This design was run with modified .lib files in place of the original ASAP7 PDK's. Gate delays, capacitances and power were changed (see the excerpt below), so these are not the results of the original ASAP7. The PDK's .lef, .gds and wire RC files are unchanged.

$ cat config.mk
export PLATFORM = asap7
export DESIGN_NAME = deck_access_arbiter
export DESIGN_NICKNAME = d
export VERILOG_FILES = /design/src/rtl/blackjack_pkg.sv /design/src/rtl/deck_access_arbiter_rr_arbiter2.sv /design/src/rtl/deck_access_arbiter.sv
export SDC_FILE = /design/constraint.sdc
export NUM_CORES = 1
export LEC_CHECK = 0
export ABC_AREA = 1
export BC_NLDM_LIB_FILES = /design/modified/asap7sc7p5t_AO_RVT_FF_nldm_211120.lib /design/modified/asap7sc7p5t_INVBUF_RVT_FF_nldm_220122.lib /design/modified/asap7sc7p5t_OA_RVT_FF_nldm_211120.lib /design/modified/asap7sc7p5t_SIMPLE_RVT_FF_nldm_211120.lib /design/modified/asap7sc7p5t_SEQ_RVT_FF_nldm_220123.lib
export BUFFER_PORTS_ARGS = -buffer_cell BUFx2_ASAP7_75t_R
export CORE_ASPECT_RATIO = 0.6
export CORE_MARGIN = 1.5
export CORE_UTILIZATION = 35
export CORNER = BC
export CTS_CLUSTER_DIAMETER = 50
export CTS_CLUSTER_SIZE = 12
export DETAILED_ROUTE_END_ITERATION = 10
export SLEW_MARGIN = 10
export SYNTH_ARGS = -nofsm -noshare
export SYNTH_HDL_FRONTEND = slang
export SYNTH_SLANG_ARGS = --single-unit
export TNS_END_PERCENT = 100
$ cat constraint.sdc
# times in ps, capacitances in fF
create_clock -name clock -period 180 [get_ports clock]
set_clock_uncertainty 15 [all_clocks]
set_input_delay 27 -clock clock [delete_from_list [all_inputs] [get_ports clock]]
set_output_delay 27 -clock clock [all_outputs]
set_load 5 [all_outputs]
$ cat src/rtl/blackjack_pkg.sv
// Shared blackjack datapath definitions: owner indices, card width and the
// deck access arbiter state encoding.
package blackjack_pkg;

    localparam int OWNER_HOUSE  = 0;
    localparam int OWNER_PLAYER = 1;
    localparam int CARD_W_DEF   = 4;

    localparam logic [2:0] ENC_IDLE       = 3'd0;
    localparam logic [2:0] ENC_ISSUE      = 3'd1;
    localparam logic [2:0] ENC_WAIT_CARD  = 3'd2;
    localparam logic [2:0] ENC_WAIT_ADDER = 3'd3;
    localparam logic [2:0] ENC_ADD        = 3'd4;
    localparam logic [2:0] ENC_SETTLE     = 3'd5;
    localparam logic [2:0] ENC_WAIT_SUM   = 3'd6;
    localparam logic [2:0] ENC_DONE       = 3'd7;

    typedef enum logic [2:0] {
        S_IDLE       = ENC_IDLE,
        S_ISSUE      = ENC_ISSUE,
        S_WAIT_CARD  = ENC_WAIT_CARD,
        S_WAIT_ADDER = ENC_WAIT_ADDER,
        S_ADD        = ENC_ADD,
        S_SETTLE     = ENC_SETTLE,
        S_WAIT_SUM   = ENC_WAIT_SUM,
        S_DONE       = ENC_DONE
    } arb_state_t;

endpackage

$ cat src/rtl/deck_access_arbiter_rr_arbiter2.sv
// Two-way round-robin pick between house and player. On a tie the side
// that did not win last time is chosen.
module rr_arbiter2
    import blackjack_pkg::*;
(
    input  logic [1:0] i_req,
    input  logic       i_last_grant,
    output logic [1:0] o_grant
);

    // i_last_grant is 1 when the player owned the last completed transaction
    always_comb begin
        o_grant = 2'b00;
        if (i_req[OWNER_HOUSE] && (!i_req[OWNER_PLAYER] || i_last_grant)) begin
            o_grant[OWNER_HOUSE] = 1'b1;
        end else if (i_req[OWNER_PLAYER]) begin
            o_grant[OWNER_PLAYER] = 1'b1;
        end
    end

endmodule

$ cat src/rtl/deck_access_arbiter.sv
// Shares the deck card source and hand adder between house and player,
// sequencing fetch -> latch -> add -> settle -> done with a wait timeout.
//
// state      | meaning
// IDLE       | no owner; arbitrate when deck is usable
// ISSUE      | pulse start_card to the deck
// WAIT_CARD  | wait for card_ready, then latch the card
// WAIT_ADDER | wait for the adder to be idle
// ADD        | pulse add_valid with the latched card
// SETTLE     | dead cycle while the adder drops ready
// WAIT_SUM   | wait for the sum to settle
// DONE       | pulse done to the owner, release grant
module deck_access_arbiter
    import blackjack_pkg::*;
#(
    parameter int CARD_W         = CARD_W_DEF,
    parameter int TIMEOUT_CYCLES = 1024
) (
    input  logic              clock,
    input  logic              reset,
    input  logic [1:0]        i_req,
    output logic [1:0]        o_grant,
    output logic [1:0]        o_done,
    output logic              o_timeout_err,
    output logic              o_busy,
    input  logic              i_shuffle_ready,
    input  logic              i_shuffling,
    output logic              o_start_card,
    input  logic              i_card_ready,
    input  logic [CARD_W-1:0] i_card_value,
    input  logic              i_adder_ready,
    output logic              o_add_valid,
    output logic [CARD_W-1:0] o_add_value,
    output logic              o_sum_select
);

    localparam int            TW   = $clog2(TIMEOUT_CYCLES);
    localparam logic [TW-1:0] TMAX = TW'(TIMEOUT_CYCLES - 1);

    arb_state_t        r_state;
    arb_state_t        w_next_state;
    logic [1:0]        r_grant;
    logic              r_sum_select;
    logic [CARD_W-1:0] r_add_value;
    logic              r_last_grant;
    logic [TW-1:0]     r_timer;
    logic              r_timeout_err;

    logic [1:0]        w_arb_grant;
    logic              w_take_grant;
    logic              w_latch;
    logic              w_abort;
    logic              w_timer_clr;
    logic              w_timer_inc;
    logic              w_timer_end;

    rr_arbiter2 u_rr_arbiter2 (
        .i_req        (i_req),
        .i_last_grant (r_last_grant),
        .o_grant      (w_arb_grant)
    );

    assign w_timer_end = (r_timer == TMAX);

    always_comb begin
        w_next_state = r_state;
        w_take_grant = 1'b0;
        w_latch      = 1'b0;
        w_abort      = 1'b0;
        w_timer_clr  = 1'b0;
        w_timer_inc  = 1'b0;
        unique case (r_state)
            S_IDLE: begin
                if ((|i_req) && i_shuffle_ready && !i_shuffling) begin
                    w_take_grant = 1'b1;
                    w_next_state = S_ISSUE;
                    w_timer_clr  = 1'b1;
                end
            end
            S_ISSUE: begin
                w_next_state = S_WAIT_CARD;
                w_timer_clr  = 1'b1;
            end
            // A shuffle kills the transaction outright; a ready on the
            // final timer cycle still completes the step.
            S_WAIT_CARD: begin
                if (i_shuffling) begin
                    w_abort = 1'b1;
                end else if (i_card_ready) begin
                    w_latch      = 1'b1;
                    w_next_state = S_WAIT_ADDER;
                    w_timer_clr  = 1'b1;
                end else if (w_timer_end) begin
                    w_abort = 1'b1;
                end else begin
                    w_timer_inc = 1'b1;
                end
            end
            S_WAIT_ADDER: begin
                if (i_shuffling) begin
                    w_abort = 1'b1;
                end else if (i_adder_ready) begin
                    w_next_state = S_ADD;
                    w_timer_clr  = 1'b1;
                end else if (w_timer_end) begin
                    w_abort = 1'b1;
                end else begin
                    w_timer_inc = 1'b1;
                end
            end
            S_ADD: begin
                w_next_state = S_SETTLE;
                w_timer_clr  = 1'b1;
            end
            S_SETTLE: begin
                w_next_state = S_WAIT_SUM;
                w_timer_clr  = 1'b1;
            end
            S_WAIT_SUM: begin
                if (i_shuffling) begin
                    w_abort = 1'b1;
                end else if (i_adder_ready) begin
                    w_next_state = S_DONE;
                    w_timer_clr  = 1'b1;
                end else if (w_timer_end) begin
                    w_abort = 1'b1;
                end else begin
                    w_timer_inc = 1'b1;
                end
            end
            S_DONE: begin
                w_next_state = S_IDLE;
                w_timer_clr  = 1'b1;
            end
            default: begin
                w_next_state = S_IDLE;
                w_timer_clr  = 1'b1;
            end
        endcase
        if (w_abort) begin
            w_next_state = S_IDLE;
            w_timer_clr  = 1'b1;
            w_timer_inc  = 1'b0;
        end
    end

    always_ff @(posedge clock or posedge reset) begin
        if (reset) begin
            r_state       <= S_IDLE;
            r_grant       <= 2'b00;
            r_sum_select  <= 1'b0;
            r_add_value   <= '0;
            r_last_grant  <= 1'b1;
            r_timer       <= '0;
            r_timeout_err <= 1'b0;
        end else begin
            r_state       <= w_next_state;
            r_timeout_err <= w_abort;
            if (w_take_grant) begin
                r_grant      <= w_arb_grant;
                r_sum_select <= w_arb_grant[OWNER_PLAYER];
            end else if (w_abort || (r_state == S_DONE)) begin
                r_grant <= 2'b00;
            end
            // An aborted transaction never counts as a win for round-robin
            if (r_state == S_DONE) begin
                r_last_grant <= r_grant[OWNER_PLAYER];
            end
            if (w_latch) begin
                r_add_value <= i_card_value;
            end
            if (w_timer_clr) begin
                r_timer <= '0;
            end else if (w_timer_inc) begin
                r_timer <= r_timer + 1'b1;
            end
        end
    end

    assign o_grant       = r_grant;
    assign o_done        = (r_state == S_DONE) ? r_grant : 2'b00;
    assign o_timeout_err = r_timeout_err;
    assign o_busy        = (r_state != S_IDLE);
    assign o_start_card  = (r_state == S_ISSUE);
    assign o_add_valid   = (r_state == S_ADD);
    assign o_add_value   = r_add_value;
    assign o_sum_select  = r_sum_select;

endmodule
$ cat asap7_excerpts/config.mk
# From asap7/config.mk (excerpt)
# A value set with ?= is a default, which the design's own settings replace.
export DONT_USE_CELLS          = *x1p*_ASAP7* *xp*_ASAP7*
export DONT_USE_CELLS          += SDF* ICG*
export MIN_ROUTING_LAYER       ?= M2
export MIN_CLK_ROUTING_LAYER   ?= M4
export MAX_ROUTING_LAYER       ?= M7
$ cat asap7_excerpts/tech.lef
# From asap7/lef/asap7_tech_1x_201209.lef (excerpt)
LAYER M2
  TYPE ROUTING ;
  DIRECTION HORIZONTAL ;
  WIDTH 0.018 ;
  PITCH 0.045 0.036 ;
END M2
LAYER M3
  TYPE ROUTING ;
  DIRECTION VERTICAL ;
  PITCH 0.036 ;
  WIDTH 0.018 ;
END M3
LAYER M4
  TYPE ROUTING ;
  DIRECTION HORIZONTAL ;
  PITCH 0.048 ;
  WIDTH 0.024 ;
END M4
LAYER M5
  TYPE ROUTING ;
  DIRECTION VERTICAL ;
  PITCH 0.048 ;
  WIDTH 0.024 ;
END M5
LAYER M6
  TYPE ROUTING ;
  DIRECTION HORIZONTAL ;
  PITCH 0.064 ;
  WIDTH 0.032 ;
END M6
LAYER M7
  TYPE ROUTING ;
  DIRECTION VERTICAL ;
  PITCH 0.064 ;
  WIDTH 0.032 ;
  TYPE ROUTING ;
  DIRECTION VERTICAL ;
END M7
# From asap7/lef/asap7sc7p5t_28_R_1x_220121a.lef (excerpt)
SITE asap7sc7p5t
  CLASS CORE ;
  SIZE 0.054 BY 0.270 ;
END asap7sc7p5t
$ cat asap7_excerpts/setRC.tcl
# From asap7/setRC.tcl (excerpt)
# Resistance in kohm and capacitance in fF, per um of wire. Final timing uses extracted values instead.
set_layer_rc -layer M2 -resistance 4.62311E-02 -capacitance 1.84542E-01
set_layer_rc -layer M3 -resistance 3.63251E-02 -capacitance 1.53955E-01
set_layer_rc -layer M4 -resistance 2.03083E-02 -capacitance 1.89434E-01
set_layer_rc -layer M5 -resistance 1.93005E-02 -capacitance 1.71593E-01
set_layer_rc -layer M6 -resistance 1.18619E-02 -capacitance 1.76146E-01
set_layer_rc -layer M7 -resistance 1.25311E-02 -capacitance 1.47030E-01
set_wire_rc -signal -resistance 3.23151E-02 -capacitance 1.73323E-01
set_wire_rc -clock -resistance 5.13971E-02 -capacitance 1.44549E-01
$ cat asap7_excerpts/modified/cells.lib
/* modified .lib (not the original values) */
/* An excerpt, not the whole library; the values are the modified ones that the flow read. It holds,
   for a selection of cell families, the type with the most instances after synthesis of the first
   run. It also covers part of the worst setup path after layout of the first run. Delay tables are
   given for some arcs of that path, cut to the rows and columns near its slews and loads. Further
   tables are examples, with their first few index points only. All files have the units and
   conditions of the first. Everything else is left out. */
/* /design/modified/asap7sc7p5t_AO_RVT_FF_nldm_211120.lib (modified) */
library (asap7sc7p5t_AO_RVT_FF_nldm_211120) {
  delay_model : table_lookup;
  capacitive_load_unit (1,ff);
  leakage_power_unit : "1pW";
  time_unit : "1ps";
  voltage_unit : "1V";
  input_threshold_pct_fall : 50;
  input_threshold_pct_rise : 50;
  nom_voltage : 0.77;
  output_threshold_pct_fall : 50;
  output_threshold_pct_rise : 50;
  slew_lower_threshold_pct_fall : 10;
  slew_lower_threshold_pct_rise : 10;
  slew_upper_threshold_pct_fall : 90;
  slew_upper_threshold_pct_rise : 90;
  lu_table_template (delay_template_7x7_x1) {
    variable_1 : input_net_transition;
    variable_2 : total_output_net_capacitance;
  }
  cell (AO21x1_ASAP7_75t_R) {
    area : 0.08748;
    leakage_power () {
      value : 82.0151;
    }
    pin (Y) {
      direction : output;
      function : "(A1 * A2) + (B)";
      timing () {
        related_pin : "A1";
        timing_sense : positive_unate;
        timing_type : combinational;
        cell_rise (delay_template_7x7_x1) {
          index_1 ("5, 10");
          index_2 ("0.72, 1.44");
          values ( \
            "12.3055, 14.5756", \
            "13.1817, 15.4555" \
          );
        }
      }
    }
    pin (A1) {
      direction : input;
      capacitance : 0.465006;
    }
    pin (A2) {
      direction : input;
      capacitance : 0.47563;
    }
    pin (B) {
      direction : input;
      capacitance : 0.475847;
    }
  }
}
/* /design/modified/asap7sc7p5t_INVBUF_RVT_FF_nldm_220122.lib (modified) */
library (asap7sc7p5t_INVBUF_RVT_FF_nldm_211120) {
  lu_table_template (delay_template_7x7_x1) {
    variable_1 : input_net_transition;
    variable_2 : total_output_net_capacitance;
  }
  power_lut_template (power_template_7x7_x1) {
    variable_1 : input_transition_time;
    variable_2 : total_output_net_capacitance;
  }
  cell (BUFx3_ASAP7_75t_R) {
    area : 0.08748;
    pin (Y) {
      direction : output;
      function : "A";
      timing () {
        related_pin : "A";
        timing_sense : positive_unate;
        timing_type : combinational;
        cell_rise (delay_template_7x7_x1) {
          index_1 ("10, 20");
          index_2 ("1.44, 2.88");
          values ( \
            "9.84585, 11.0832", \
            "11.8691, 13.1212" \
          );
        }
        cell_fall (delay_template_7x7_x1) {
          index_1 ("10, 20, 40");
          index_2 ("1.44, 2.88, 5.76");
          values ( \
            "10.3419, 11.5506, 13.5828", \
            "12.6551, 13.861, 15.897", \
            "16.0927, 17.3951, 19.5215" \
          );
        }
      }
    }
    pin (A) {
      direction : input;
      capacitance : 0.582551;
    }
  }
  cell (BUFx6f_ASAP7_75t_R) {
    area : 0.1458;
    leakage_power () {
      value : 302.679;
    }
    pin (Y) {
      direction : output;
      function : "A";
      timing () {
        related_pin : "A";
        timing_sense : positive_unate;
        timing_type : combinational;
        cell_rise (delay_template_7x7_x1) {
          index_1 ("5, 10, 20");
          index_2 ("2.88, 5.76");
          values ( \
            "8.3847, 9.65873", \
            "9.5664, 10.834", \
            "11.4678, 12.7501" \
          );
        }
      }
    }
    pin (A) {
      direction : input;
      capacitance : 1.11985;
    }
  }
  cell (INVx1_ASAP7_75t_R) {
    area : 0.04374;
    leakage_power () {
      value : 25.1145;
    }
    pin (Y) {
      direction : output;
      function : "!A";
      internal_power () {
        related_pin : "A";
        rise_power (power_template_7x7_x1) {
          index_1 ("5, 10");
          index_2 ("0.72, 1.44");
          values ( \
            "0.215437, 0.221881", \
            "0.207429, 0.211307" \
          );
        }
      }
    }
    pin (A) {
      direction : input;
      capacitance : 0.690553;
    }
  }
  cell (INVx2_ASAP7_75t_R) {
    area : 0.05832;
    pin (Y) {
      direction : output;
      function : "!A";
      timing () {
        related_pin : "A";
        timing_sense : negative_unate;
        timing_type : combinational;
        cell_rise (delay_template_7x7_x1) {
          index_1 ("5, 10, 20");
          index_2 ("1.44, 2.88, 5.76");
          values ( \
            "3.76619, 5.26304, 8.24177", \
            "4.83364, 6.56754, 9.49441", \
            "6.35939, 8.67243, 12.196" \
          );
        }
      }
    }
    pin (A) {
      direction : input;
      capacitance : 1.33365;
    }
  }
}
/* /design/modified/asap7sc7p5t_OA_RVT_FF_nldm_211120.lib (modified) */
library (asap7sc7p5t_OA_RVT_FF_nldm_211120) {
  lu_table_template (delay_template_7x7_x1) {
    variable_1 : input_net_transition;
    variable_2 : total_output_net_capacitance;
  }
  cell (OAI21x1_ASAP7_75t_R) {
    area : 0.11664;
    leakage_power () {
      value : 111.721;
    }
    pin (Y) {
      direction : output;
      function : "(!A1 * !A2) + (!B)";
      timing () {
        related_pin : "A1";
        timing_sense : negative_unate;
        timing_type : combinational;
        cell_rise (delay_template_7x7_x1) {
          index_1 ("5, 10");
          index_2 ("0.72, 1.44");
          values ( \
            "6.40424, 8.01363", \
            "7.6688, 9.25294" \
          );
        }
      }
    }
    pin (A1) {
      direction : input;
      capacitance : 1.11529;
    }
    pin (A2) {
      direction : input;
      capacitance : 0.971028;
    }
    pin (B) {
      direction : input;
      capacitance : 1.241;
    }
  }
}
/* /design/modified/asap7sc7p5t_SIMPLE_RVT_FF_nldm_211120.lib (modified) */
library (asap7sc7p5t_SIMPLE_RVT_FF_nldm_250407) {
  lu_table_template (delay_template_7x7) {
    variable_1 : input_net_transition;
    variable_2 : total_output_net_capacitance;
  }
  power_lut_template (power_template_7x7) {
    variable_1 : input_transition_time;
    variable_2 : total_output_net_capacitance;
  }
  cell (AND2x2_ASAP7_75t_R) {
    area : 0.08748;
    cell_leakage_power : 61.231;
    leakage_power () {
      value : 61.231;
    }
    pin (Y) {
      direction : output;
      function : "(A * B)";
      timing () {
        related_pin : "A";
        timing_sense : positive_unate;
        timing_type : combinational;
        cell_rise (delay_template_7x7) {
          index_1 ("5, 10");
          index_2 ("1.44, 2.88");
          values ( \
            "15.9792, 18.7153", \
            "17.0457, 19.7792" \
          );
        }
      }
    }
    pin (A) {
      direction : input;
      capacitance : 0.452422;
    }
    pin (B) {
      direction : input;
      capacitance : 0.461609;
    }
  }
  cell (NAND2x1_ASAP7_75t_R) {
    area : 0.08748;
    cell_leakage_power : 75.9437;
    leakage_power () {
      value : 75.9437;
    }
    pin (Y) {
      direction : output;
      function : "(!A) + (!B)";
      timing () {
        related_pin : "A";
        timing_sense : negative_unate;
        timing_type : combinational;
        cell_rise (delay_template_7x7) {
          index_1 ("5, 10, 20");
          index_2 ("0.72, 1.44");
          values ( \
            "10.4692, 13.1722", \
            "12.6819, 15.4011", \
            "16.5973, 19.8327" \
          );
        }
      }
    }
    pin (A) {
      direction : input;
      capacitance : 0.766076;
    }
    pin (B) {
      direction : input;
      capacitance : 0.76719;
    }
  }
  cell (NOR2x1_ASAP7_75t_R) {
    area : 0.08748;
    cell_leakage_power : 50.9189;
    leakage_power () {
      value : 50.9189;
    }
    pin (Y) {
      direction : output;
      function : "(!A * !B)";
      timing () {
        related_pin : "B";
        timing_sense : negative_unate;
        timing_type : combinational;
        cell_fall (delay_template_7x7) {
          index_1 ("5, 10, 20");
          index_2 ("0.72, 1.44, 2.88");
          values ( \
            "4.55403, 5.9945, 8.73819", \
            "5.60405, 7.16713, 9.93757", \
            "6.96013, 9.02694, 12.3321" \
          );
        }
      }
      internal_power () {
        related_pin : "B";
        rise_power (power_template_7x7) {
          index_1 ("5, 10, 20");
          index_2 ("0.72, 1.44");
          values ( \
            "0.530327, 0.542583", \
            "0.516701, 0.526865", \
            "0.514293, 0.51945" \
          );
        }
      }
    }
    pin (A) {
      direction : input;
      capacitance : 1.08944;
    }
    pin (B) {
      direction : input;
      capacitance : 1.10419;
    }
  }
  cell (NOR2x2_ASAP7_75t_R) {
    area : 0.1458;
    pin (Y) {
      direction : output;
      function : "(!A * !B)";
      timing () {
        related_pin : "A";
        timing_sense : negative_unate;
        timing_type : combinational;
        cell_fall (delay_template_7x7) {
          index_1 ("5, 10");
          index_2 ("1.44, 2.88, 5.76");
          values ( \
            "5.47679, 6.89837, 9.63373", \
            "6.67286, 8.10895, 10.8602" \
          );
        }
      }
    }
    pin (A) {
      direction : input;
      capacitance : 2.10831;
    }
    pin (B) {
      direction : input;
      capacitance : 2.22658;
    }
  }
  cell (TIEHIx1_ASAP7_75t_R) {
    area : 0.04374;
    cell_leakage_power : 0.570798;
    leakage_power () {
      value : 0.570798;
    }
    pin (H) {
      direction : output;
      function : "1";
    }
  }
  cell (XOR2x2_ASAP7_75t_R) {
    area : 0.16038;
    cell_leakage_power : 181.378;
    leakage_power () {
      value : 181.378;
    }
    pin (Y) {
      direction : output;
      function : "(A * !B) + (!A * B)";
      timing () {
        related_pin : "A";
        timing_sense : non_unate;
        timing_type : combinational;
        cell_rise (delay_template_7x7) {
          index_1 ("5, 10");
          index_2 ("1.44, 2.88");
          values ( \
            "28.6345, 31.8392", \
            "30.4534, 33.6632" \
          );
        }
      }
    }
    pin (A) {
      direction : input;
      capacitance : 0.946035;
    }
    pin (B) {
      direction : input;
      capacitance : 1.02765;
    }
  }
}
/* /design/modified/asap7sc7p5t_SEQ_RVT_FF_nldm_220123.lib (modified) */
library (asap7sc7p5t_SEQ_RVT_FF_nldm_220123) {
  lu_table_template (delay_template_7x7) {
    variable_1 : input_net_transition;
    variable_2 : total_output_net_capacitance;
  }
  power_lut_template (passive_power_template_7x1) {
    variable_1 : input_transition_time;
  }
  cell (DFFASRHQNx1_ASAP7_75t_R) {
    area : 0.37908;
    leakage_power () {
      value : 219.272;
    }
    pin (QN) {
      direction : output;
      function : "IQN";
      timing () {
        related_pin : "CLK";
        timing_sense : non_unate;
        timing_type : rising_edge;
        cell_rise (delay_template_7x7) {
          index_1 ("10, 20");
          index_2 ("0.72, 1.44");
          values ( \
            "47.3046, 51.6612", \
            "50.6352, 54.9923" \
          );
        }
      }
    }
    pin (CLK) {
      direction : input;
      capacitance : 0.372332;
      internal_power () {
        when : "(!D * !RESETN * !SETN * !QN)";
        rise_power (passive_power_template_7x1) {
          index_1 ("5, 10");
          values ( \
            "0.46161, 0.454931" \
          );
        }
      }
    }
    pin (D) {
      direction : input;
      capacitance : 0.461337;
    }
    pin (RESETN) {
      direction : input;
      capacitance : 0.594153;
    }
    pin (SETN) {
      direction : input;
      capacitance : 0.8617;
    }
    ff (IQN,IQNN) {
      clear : "!SETN";
      clocked_on : "CLK";
      next_state : "!D";
      preset : "!RESETN";
    }
  }
}
# results with the modified .lib
# Word-level counts from Yosys, hierarchy flattened
# Cells that the tools add are included.
totals:
  register_bits: 22
  out_inout_bits: 13
  word_cells: 77
classes:
  addsub: 1
  eq_ne: 15
  n_mux: 39
  n_reduce_logical: 15
op_table:
  columns: ["cell", "n"]
  rows:
  - ["3-bit 2-to-1 mux", 8]
  - ["3-bit case mux with 8 select lines", 1]
  - ["1-bit 2-to-1 mux", 22]
  - ["3-bit inequality test (second input constant)", 7]
  - ["10-bit 2-to-1 mux", 2]
  - ["3-bit == test (second input constant)", 4]
  - ["10-bit by 1-bit adder with 10-bit output (second input constant)", 1]
  - ["10-bit == test (second input constant)", 1]
  - ["7-bit AND reduction", 1]
  - ["3-bit by 2-bit == test with 1-bit output (second input constant)", 2]
  - ["2-bit 2-to-1 mux", 3]
  - ["1-bit case mux with 2 select lines", 2]
  - ["1-bit case mux with 4 select lines", 1]
  - ["2-bit nonzero test", 2]
  - ["2-bit OR reduction", 2]
  - ["4-bit OR reduction", 1]
  - ["3-bit by 1-bit == test with 1-bit output (second input constant)", 1]
  - ["1-bit logical AND", 3]
  - ["3-bit zero test", 1]
  - ["3-bit nonzero test", 1]
  - ["1-bit zero test", 2]
  - ["1-bit logical OR", 2]

# Depth between registers and ports, before layout
# Gate-level depths: netlist of the first run.
depth:
  ltp_word: 8
  mapped_depth: 10

# Hierarchy
# A second synthesis of the first run with hierarchy kept.
hier_totals:
  hier_cells: 158
  area_unflattened_um2: 20.937
modules_own_cells:
  columns: ["mod", "n_inst", "cells_each", "area_per_inst_um2", "seq_area_each_um2"]
  rows:
  - ["deck_access_arbiter", 1, 153, 20.572, 8.340]
  - ["rr_arbiter2", 1, 5, 0.364, 0.000]

# Least setup slack after synthesis of the first run
# OpenSTA, ideal clock, no wires.
synth_path:
  path_kind: "register to register"
  startpoint: "reg r_state[2]"
  endpoint: "reg r_timer[9]"
  setup_ps: 18.4
  t_arrival_ps: 157.8
  required_time_ps: 146.6
  path_slack_ps: -11.1
  path_stages_with_launch: 10
  path_buffers: 1
  cell_sequence: "DFFASRHQNx1 INVx3 NOR2x1 NOR2x1 NOR2x2 NOR2x1 NAND2x1 OAI21x1 BUFx6f AOI21x1"
synth_via:
  elab_chain_cells: 5
  word_cells_on_any_way: 17
  cone_classes: "eq/ne (7); mux (6); reduce/logical (4)"
synth_lines:
  columns: ["item", "line_no", "source"]
  rows:
  - ["start: declaration", "deck_access_arbiter.sv:40", "arb_state_t r_state;"]
  - ["start signal: assignment", "deck_access_arbiter.sv:157", "r_state <= w_next_state;"]
  - ["3-bit by 1-bit == test with 1-bit output (tied with other cells)", "deck_access_arbiter.sv:72", "unique case (r_state)"]
  - ["4-bit OR reduction (no source line) / 2-bit OR reduction (equally long branches)", null, null]
  - ["1-bit case mux with 4 select lines / 1-bit case mux with 2 select lines (equally long branches)", "deck_access_arbiter.sv:72", null]
  - ["1-bit 2-to-1 mux", "deck_access_arbiter.sv:140", "if (w_abort) begin"]
  - ["10-bit 2-to-1 mux / 2-bit nonzero test (equally long branches)", null, null]
  - ["end signal: assignment", "deck_access_arbiter.sv:175", "r_timer <= r_timer + 1'b1;"]
  - ["end: declaration", "deck_access_arbiter.sv:46", "logic [TW-1:0] r_timer;"]
# Parallel ways exist; a longest one is shown, timed or not.
# A chain may end at the register's enable or synchronous reset.

# Final worst setup path of the first run
layout_path:
  startpoint: "reg r_state[1]"
  endpoint: "out o_done[1]"
layout_via:
  elab_chain_cells: 2
layout_lines:
  columns: ["item", "line_no", "source"]
  rows:
  - ["3-bit == test", "deck_access_arbiter.sv:181", "assign o_done = (r_state == S_DONE) ? r_grant : 2'b00;"]
  - ["2-bit 2-to-1 mux", "deck_access_arbiter.sv:181", null]
  - ["end: declaration", "deck_access_arbiter.sv:23", "output logic [1:0] o_done,"]
# Every way passes these cells.

# Use of the excerpt's cells after synthesis of the first run
synth_cell_usage:
  columns: ["lib_cell", "n", "area_um2"]
  rows:
  - ["NOR2x1", 33, 2.887]
  - ["INVx1", 33, 1.443]
  - ["DFFASRHQNx1", 22, 8.340]
  - ["OAI21x1", 12, 1.400]
  - ["AO21x1", 8, 0.700]
  - ["AND2x2", 6, 0.525]
  - ["NOR2x2", 5, 0.729]
  - ["NAND2x1", 4, 0.350]
  - ["BUFx6f", 2, 0.292]
  - ["XOR2x2", 1, 0.160]
  - ["TIEHIx1", 1, 0.044]
  - ["types not in the excerpt (13)", 32, 4.520]
  - ["all cells", 159, 21.389]

# Cell delays on the worst setup path of the routed design of the first run
# Extracted parasitics: loads include the wires, and delays are computed at the effective capacitance, not at the whole load.
layout_launch:
  path_kind: "register to output"
  launch_clk_at_ps: 24.8
layout_arcs:
  columns: ["lib_cell", "pins", "edge_in_out", "wire_delay_in_ps", "in_slew_ps", "fanout", "output_load_fF", "arc_delay_ps", "t_out_ps"]
  rows:
  - ["DFFASRHQNx1", "CLK to QN", "rise to rise", 0.0, 19.0, 1, 0.64, 49.8, 74.6]
  - ["BUFx3", "A to Y", "rise to rise", 0.1, 15.4, 2, 2.06, 11.4, 86.0]
  - ["BUFx6f", "A to Y", "rise to rise", 0.3, 6.0, 2, 2.78, 8.5, 94.8]
  - ["NOR2x2", "A to Y", "rise to fall", 0.2, 4.7, 1, 1.46, 5.4, 100.4]
  - ["INVx2", "A to Y", "fall to rise", 0.1, 6.2, 1, 1.35, 3.9, 104.4]
  - ["NOR2x1", "B to Y", "rise to fall", 0.1, 4.6, 2, 2.32, 7.4, 111.9]
  - ["INVx2", "A to Y", "fall to rise", 0.4, 12.9, 4, 3.94, 8.1, 120.4]
  - ["NOR2x1", "B to Y", "rise to fall", 0.6, 11.8, 2, 1.18, 6.9, 127.9]
  - ["BUFx3", "A to Y", "fall to fall", 0.1, 12.6, 1, 5.23, 13.5, 141.5]
layout_capture:
  t_arrival_ps: 142.1
  required_time_ps: 138.0
  path_slack_ps: -4.1

# results with the modified .lib
==> results.md, run 1 <==
- Layout cell share with drive strength beyond 1: 0.438
- CTS buffer count: 3
- Max-slew headroom: 0.860
- Vias: 1525
- Total GRT Usage: 0.0426
- Post-synth top area share: 0.390
- Syn Std Cell Area: 21.4 um^2
- CTS HTree Levels: 1
- Setup slack, reg-to-reg: -2 ps
- Ports: 25
- Fin Setup TNS: -15.7 ps
- Worst slew pin tran: 44.8 ps
- Initial core utilization: 0.376
- Post-DRT Antenna Nets: 0
- WL M2: 189 um
- Die area: 119 um^2
- VDD IR max: 0.0211 V
- Clock period minus worst slack: 184 ps
- CP arrival: 142 ps
- M3 routed WL: 171 um
- Root Buffer: BUFx2
- Synth warnings: 1
- CP Capture Type: output port
- Routed vias/inst: 5.20
- M4 WL: 46 um
- Chip height: 9.06 um
- Seq/Total Area, Yosys: 0.390
- Worst hold path type: primary input to asynchronous set/reset pin
- Final Setup Violations: 10
- Final net count: 264
- CP bufs+invs: 5
- Failing checks: setup timing
- Grt ovf: 0
- Pleak: 0.0179 uW
- WL final: 415 um
- Largest net degree at the start of global routing: 14
- Crit path largest cell delay: 50 ps
- First-pass GRT wire length: 641 um
- Final slew viol count: 0
- Setup slack after layout: -4.06 ps
- Largest area contributor in the netlist: DFFASRHQNx1
- Max-cap viol count: 0
- RSZ-0062 raised after global routing: true
- # placed instances: 263
- Clock transition at path regs: 19 ps
- CP delay by family, top: flip-flops
- Synth Register Bits: 22
- CTS tree: done
- Mapped Cells: 159
- Most common cell after layout, fill and taps aside: BUFx2
- Status: complete, but fails checks
- Residual DRC: 0
- P&R area growth vs syn: 42.3%
- FP Rows: 21
- Clock buffer depth: 2
- Most frequent cells in the layout: BUFx2, BUFx3, INVx1, NOR2x1
- 1st-pass router iterations: 2
- WL/cell: 1.42 um
- Uppermost layer routed: M5
- Vias in the first global route: 1383
- Clock sink count: 22
- Worst skew pair latency: 25 ps
- Crit-path cells: BUFx3, BUFx6f, NOR2x2, INVx2, NOR2x1, INVx2, NOR2x1, BUFx3
- CP max stage cell: DFFASRHQNx1
- Detailed placer's ending HPWL: 318 um
- Maximum clock rate: 5430 MHz
- Routability Congestion: 0.520
- Ant diodes: 0
- Crit-path max FO: 4
- Final worst path period share: 1.02
- Yosys cell types: 24
- Synthesized area per cell: 0.135 um^2
- Core box area: 56.9 um^2
- Power density over the cells: 44800 nW/um^2
- CP Data Required Time: 138 ps
- Hold Vio Cnt, Final: 0
- DR iter-0 viols: 12
- Critical path startpoint category: flip-flop
- Die Wd: 13.1 um
- Synth area leaders: DFFASRHQNx1, NOR2x1, NOR3x1
- Port Buffers: 24
- Critical Setup Path Class: flip-flop to output port
- Non-Filler Instances: 293
==> state kept, by name (all words and copies together) (netlist names) <==
name / count
o_add_value: 4
o_grant: 2
o_sum_select: 1
o_timeout_err: 1
r_last_grant: 1
r_state: 3
r_timer: 10
==> area by class of cell <==
class	count	area [um^2]
multi-input combinational	94	11.2
inverter	37	1.92
tap	42	1.22
clock inverter	1	0.0583
fill	292	26.5
tie	22	0.962
clock buffer	3	0.219
sequential	22	8.34
timing repair buffer	72	6.53
==> synthesized netlist by cell type, drive strengths merged <==
master and n:
AND2 6, AND3 1, AO21 8, AOI21 5, AOI211 1, BUF 5, DFFASRHQN 22, INV 37
NAND2 5, NOR2 38, NOR3 13, OA21 4, OAI21 12, TIEHI 1, XOR2 1
==> repair_timing <==
item	CTS	global route
hold buffers	8	2
setup endpoints to repair	12	20
setup buffers	9	6
cloned	0	1
hold endpoints to repair	13	2
gates resized for setup	13	18
pin swaps	4	9
==> routing by layer <==
metal / vias up / GRT usage
M3: 66 / 0.0700
M5: 0 / 0.00725
M1: 637 / -
M2: 813 / 0.111
M7: - / 0
M4: 9 / 0.0211
M6: 0 / 0
==> final timing paths <==
kind                                 start    endpoint  cells past startpoint
max in group asynchronous            reset  r_timer[9]                      5
worst max-delay path            r_state[1]   o_done[1]                      8
worst min register to register  o_grant[0]  o_grant[0]                      1
min in group clock                i_req[0]  o_grant[0]                      5
worst min-delay path                 reset  r_timer[4]                      4
worst max register to register  r_state[1]  r_timer[1]                     11
==> worst min-delay path: stages <==
cell and delay [ps]:
BUFx2 8, BUFx2 8, BUFx2 9, INVx1 16
==> report_power, final <==
part	internal (uW)	switching (uW)	leakage, uW	total, uW
registers	313	32.0	0.00270	345
logic	496	438	0.0150	935
clock network	33.0	49.2	0.000176	82.3
total	842	520	0.0179	1360
==> through the flow <==
| step | util | area, um^2 | power [uW] | worst slack, ps | hold WS, ps |
|---|---|---|---|---|---|
| 2_1_floorplan | - | 22.3 | 912 | -11.1 | 8.51 |
| 6_report | 0.534 | 30.4 | 1360 | -4.06 | 0.316 |
| 4_1_cts | 0.506 | 28.8 | 1290 | -3.25 | 0.164 |
| 3_3_place_gp | 0.469 | 26.7 | 1100 | 1.12 | 11.7 |
| 5_1_grt | 0.534 | 30.4 | 1400 | -9.93 | 1.14 |
| 3_5_place_dp | 0.469 | 26.7 | 1110 | -1.20 | 11.8 |
==> kinds of logic after synthesis <==
group,Yosys count,share of synthesized area
compound gates,30,0.153
other cells,1,0.00204
simple gates,63,0.324
xor+xnor,1,0.00750
flops,22,0.390
buf+inv,42,0.123
Note: power is estimated with default switching activity, not from simulation.
==> run 2: changes to the inputs <==
MAX_ROUTING_LAYER = M5   (was unset)
# results with the modified .lib
==> results.md, run 2 (synthesis gave the netlist of run 1 again) <==
- Max reg flops: 10 (unchanged)
- Pleak: 0.0176 uW (-1.3%)
- Grt M4 use: 0.0191 (-0.00204)
- Grt ovf: 0 (unchanged)
- Largest net degree at the start of global routing: 14 (unchanged)
- Multi-input gate area: 11.2 um^2 (unchanged)
- VDD IR max: 0.0229 V (+8.5%)
- Vias: 1494 (-2.0%)
- Critical Setup Path Class: flip-flop to output port
- Maximum clock rate: 5420 MHz (-0.26%)
- Total GRT Usage: 0.0543 (+0.0116)
- Final slew viol count: 0 (unchanged)
- Critical path startpoint category: flip-flop
- Failing checks: setup timing
- # placed instances: 263 (unchanged)
- Detailed placer's ending HPWL: 311 um (-2.1%)
- WL final: 398 um (-4.1%)
- Routability Congestion: 0.579 (+12%)
- CTS buffer count: 3 (unchanged)
- CTS tree: done
- FP Rows: 21 (unchanged)
- Post-DRT Antenna Nets: 0 (unchanged)
- Power density over the cells: 44300 nW/um^2 (-1.1%)
- Hold Vio Cnt, Final: 0 (unchanged)
- Max-slew headroom: 0.864 (+0.00341)
- DR iter-0 viols: 9 (-3)
- Final worst path period share: 1.03 (+0.00268)
- Layout cell share with drive strength beyond 1: 0.425 (-0.0131)
- Initial core utilization: 0.376 (unchanged)
- WL/cell: 1.38 um (-2.8%)
- CP Capture Type: output port
- Global-route M3 utilization: 0.0633 (-0.00673)
- Routed vias/inst: 5.17 (-0.68%)
- Root Buffer: BUFx2
- Residual DRC: 0 (unchanged)
- Crit-path max FO: 4 (unchanged)
- Largest Register: r_timer
- Vias in the first global route: 1325 (-4.2%)
- CTS HTree Levels: 1 (unchanged)
- Port Buffers: 24 (unchanged)
- Clock transition at path regs: 19 ps (about the same)
- Register cell area after layout: 8.34 um^2 (unchanged)
- Status: complete, but fails checks
- Most common cell after layout, fill and taps aside: BUFx2
- Ant diodes: 0 (unchanged)
- Setup slack after layout: -4.54 ps (-0.483 ps)
- Fin Setup TNS: -16.0 ps (-0.254 ps)
- Filler cell count: 300 (+2.7%)
- CP Data Required Time: 138 ps (about the same)
- M2 GRT Util: 0.115 (+0.00417)
- Worst hold path type: primary input to asynchronous set/reset pin
- First-pass GRT wire length: 627 um (-2.2%)
- RSZ-0062 raised after global routing: true
- Clock period minus worst slack: 185 ps (+0.483 ps)
- Most frequent cells in the layout: BUFx2, INVx1, NOR2x1
- Die Wd: 13.1 um (unchanged)
- Die area: 119 um^2 (unchanged)
- Clock sink count: 22 (unchanged)
- Worst skew pair latency: 25 ps (about the same)
- 1st-pass router iterations: 2 (unchanged)
- Core box area: 56.9 um^2 (unchanged)
- Final Setup Violations: 7 (-3)
- Place WS: -2.89 ps (-1.69 ps)
- CP arrival: 143 ps (about the same)
- P&R area growth vs syn: 40.6%
- Setup slack, reg-to-reg: -3 ps (about the same)
- Clock buffer depth: 2 (unchanged)
- Busiest grt layer: M2
- Worst slew pin tran: 43.7 ps (-1.09 ps)
- Ports: 25 (unchanged)
- Max-cap viol count: 0 (unchanged)
- Chip height: 9.06 um (unchanged)
- Non-Filler Instances: 289 (-1.4%)
- Final net count: 260 (-1.5%)
-- run 2: through the flow --
| stage | util | area (um^2) | hold slack, ps | total power, uW |
|---|---|---|---|---|
| floorplan | - | 22.3 | 8.51 | 912 |
| global placement | 0.469 | 26.7 | 11.7 | 1100 |
| detailed placement | 0.469 | 26.7 | 11.9 | 1110 |
| CTS | 0.501 | 28.5 | 0.0227 | 1270 |
| global route | 0.528 | 30.1 | 0.373 | 1380 |
| finish | 0.528 | 30.1 | 0.184 | 1330 |
-- run 2: where the power goes --
group | internal, uW | switching (uW) | total (uW) | leakage, uW
Combinational | 473 | 432 | 905 | 0.0147
Sequential | 313 | 31.0 | 344 | 0.00270
Clock | 33.0 | 48.9 | 81.9 | 0.000176
-- run 2: critical path, stage by stage, from the launching register on --
cell,delay [ps]
DFFASRHQNx1,50
BUFx3,12
BUFx6f,9
NOR2x2,5
INVx2,4
NOR2x1,7
INVx2,8
NOR2x1,7
BUFx3,14
-- run 2: final cells by class --
cell class | count | share of cell area
multi-input combinational | 94 | 0.371
sequential | 22 | 0.277
timing repair buffer | 68 | 0.206
inverter | 37 | 0.0630
tap | 42 | 0.0407
tie | 22 | 0.0320
clock buffer | 3 | 0.00727
clock inverter | 1 | 0.00194
-- run 2: repair_timing --
action                                 4_1_cts  5_1_grt
resized for setup                            9       18
endpoints found under the hold margin       13        1
hold buffers                                 9        1
setup buffers                                7        5
pin swaps                                    4        7
setup endpoints to repair                   14       19
-- run 2: worst paths after layout --
path,from,end,depth (start not counted)
setup / recovery,r_state[1],o_done[1],8
hold / removal,reset,r_timer[4],4
setup reg to reg,r_state[1],r_timer[0],10
hold reg to reg,o_grant[0],o_grant[0],1
max in group asynchronous,reset,r_state[2],5
min in group clock,i_card_value[2],o_add_value[2],4
-- run 2: per-layer routing --
metal,routed length [um],vias to the layer above,part of all wire
M2,199,790,0.50
M1,-,628,-
M4,30,11,0.075
M5,9,0,0.023
M3,159,65,0.40
M6,0,0,0
M7,0,-,0
==> run 3: changes to the inputs <==
clock period = 210 ps   (was 180 ps; I/O delays follow)
# results with the modified .lib
==> results.md, run 3 (synthesis gave the netlist of run 1 again) <==
- Status: complete, no violations
- WL M2: 183 um (-8.0%)
- CTS buffer count: 3 (unchanged)
- Clock transition at path regs: 16 ps (-3 ps)
- RSZ-0062 raised after global routing: false
- Crit-path max FO: 5 (+1)
- Final net count: 231 (-11%)
- Vias: 1359 (-9.0%)
- Total GRT Usage: 0.0499 (-0.00431)
- Ant diodes: 0 (unchanged)
- Layout cell share with drive strength beyond 1: 0.300 (-0.126)
- Final slew viol count: 0 (unchanged)
- Hold Vio Cnt, Final: 0 (unchanged)
- Largest net degree at the start of global routing: 14 (unchanged)
- Grt ovf: 0 (unchanged)
- CP Capture Type: output port
- Vias in the first global route: 1225 (-7.5%)
- Largest Register: r_timer
- Uppermost layer routed: M5
- Pleak: 0.0125 uW (-29%)
- Final worst path period share: 0.955
- Max reg flops: 10 (unchanged)
- Max-cap viol count: 0 (unchanged)
- M4 WL: 35 um (+17%)
- 1st-pass router iterations: 2 (unchanged)
- CTS tree: done
- Final Setup Violations: 0 (-7)
- Max-slew headroom: 0.831 (-0.0330)
- Clock period minus worst slack: 200 ps
- Chip height: 9.06 um (unchanged)
- Fin Setup TNS: 0 ps (+16.0 ps)
- VDD IR max: 0.0142 V (-38%)
- First-pass GRT wire length: 575 um (-8.3%)
- M3 routed WL: 127 um (-20%)
- WL final: 355 um (-11%)
- Power density over the cells: 35500 nW/um^2 (-20%)
- WL/cell: 1.37 um (-0.47%)
- Port Buffers: 24 (unchanged)
- Worst r2r dst: r_timer[2]
- Worst slew pin tran: 54.2 ps (+10.5 ps)
- Area after DPL: 25.2 um^2 (-5.8%)
- CP Data Required Time: 164 ps (+25 ps)
- Critical path startpoint category: flip-flop
- Die area: 119 um^2 (unchanged)
- Most frequent cells in the layout: NOR2x1, INVx1, BUFx2
- R2R cell count: 10 (unchanged)
- DR iter-0 viols: 17 (+8)
- Core box area: 56.9 um^2 (unchanged)
- Clock sink count: 22 (unchanged)
- Residual DRC: 0 (unchanged)
- Routability Congestion: 0.570 (-1.6%)
- WHS: 6.86 ps (+6.68 ps)
- Initial core utilization: 0.376 (unchanged)
- R2R Path Start: r_state[1]
- Maximum clock rate: 4990 MHz
- Setup slack, reg-to-reg: 14 ps (+17 ps)
- P&R area growth vs syn: 21.7%
- Clock buffer depth: 2 (unchanged)
- Root Buffer: BUFx2
- Routed vias/inst: 5.25 (+1.5%)
- Post-DRT Antenna Nets: 0 (unchanged)
- Worst hold path type: primary input to flip-flop
- Die Wd: 13.1 um (unchanged)
- Ports: 25 (unchanged)
- CP arrival: 154 ps (+11 ps)
- Most common cell after layout, fill and taps aside: NOR2x1
- Min-Delay Path Depth: 3
- Hold_sp: i_card_value[0]
- FP Rows: 21 (unchanged)
- Design area: 26.0 um^2 (-13%)
- CTS HTree Levels: 1 (unchanged)
- Hold endpoint: o_add_value[0]
- Critical Setup Path Class: flip-flop to output port
- Worst skew pair latency: 24 ps (about the same)
- Detailed placer's ending HPWL: 295 um (-5.4%)
-- run 3: cell types whose count changed in the layout (fill, tap and decap cells not counted), sizes merged --
cell  previous run  this run
INV             38        37
BUF             71        42
-- run 3: cell type report --
type	instances	area, um^2
Multi-Input combinational cell	94	10.4
Tie cell	22	0.962
Tap cell	42	1.22
Fill cell	317	30.9
Timing Repair Buffer	39	3.05
Sequential cell	22	8.34
Clock buffer	3	0.219
Inverter	37	1.87
-- run 3: per-stage QoR --
stage / instances / worst slack, ps / total power [uW] / utilization
finish: 259 / 9.50 / 924 / 0.457
global route: 259 / 0.618 / 959 / 0.457
CTS: 257 / 1.15 / 919 / 0.453
detailed placement: 248 / 24.3 / 854 / 0.442
global placement: 248 / 22.7 / 854 / 0.442
floorplan: 180 / 18.9 / 782 / -
-- run 3: worst max-delay path by stage --
stage,from,endpoint,slack [ps],cells past startpoint
2_1_floorplan,r_state[2],r_timer[9],19,9
3_3_place_gp,r_timer[5],r_state[1],23,7
3_5_place_dp,r_state[1],r_timer[9],24,9
4_1_cts,r_state[1],o_done[1],1,7
5_1_grt,r_state[1],o_done[1],0.6,7
6_report,r_state[1],o_done[1],10,7
-- run 3: metal layers --
layer  GRT usage  vias up
M2         0.108      716
M7             -        -
M1             -      572
M4        0.0201        8
M3        0.0547       63
M6             -        0
M5       0.00616        0
-- run 3: critical path: stages (launching register included) --
cell,delay [ps]
DFFASRHQNx1,63
BUFx3,17
NOR2x1,7
INVx1,5
NOR2x1,10
INVx2,8
NOR2x1,7
BUFx3,13
-- run 3: repair_timing --
action	in CTS	in global routing
setup buffers	0	2
resized for setup	0	2
endpoints found under the setup margin	0	2
hold buffers	6	0
hold endpoints to repair	13	0
-- run 3: power breakdown --
part           total [uW]  internal, uW  switching, uW
clock network        62.4          26.4           36.1
registers             302           269           33.6
logic                 559           244            315
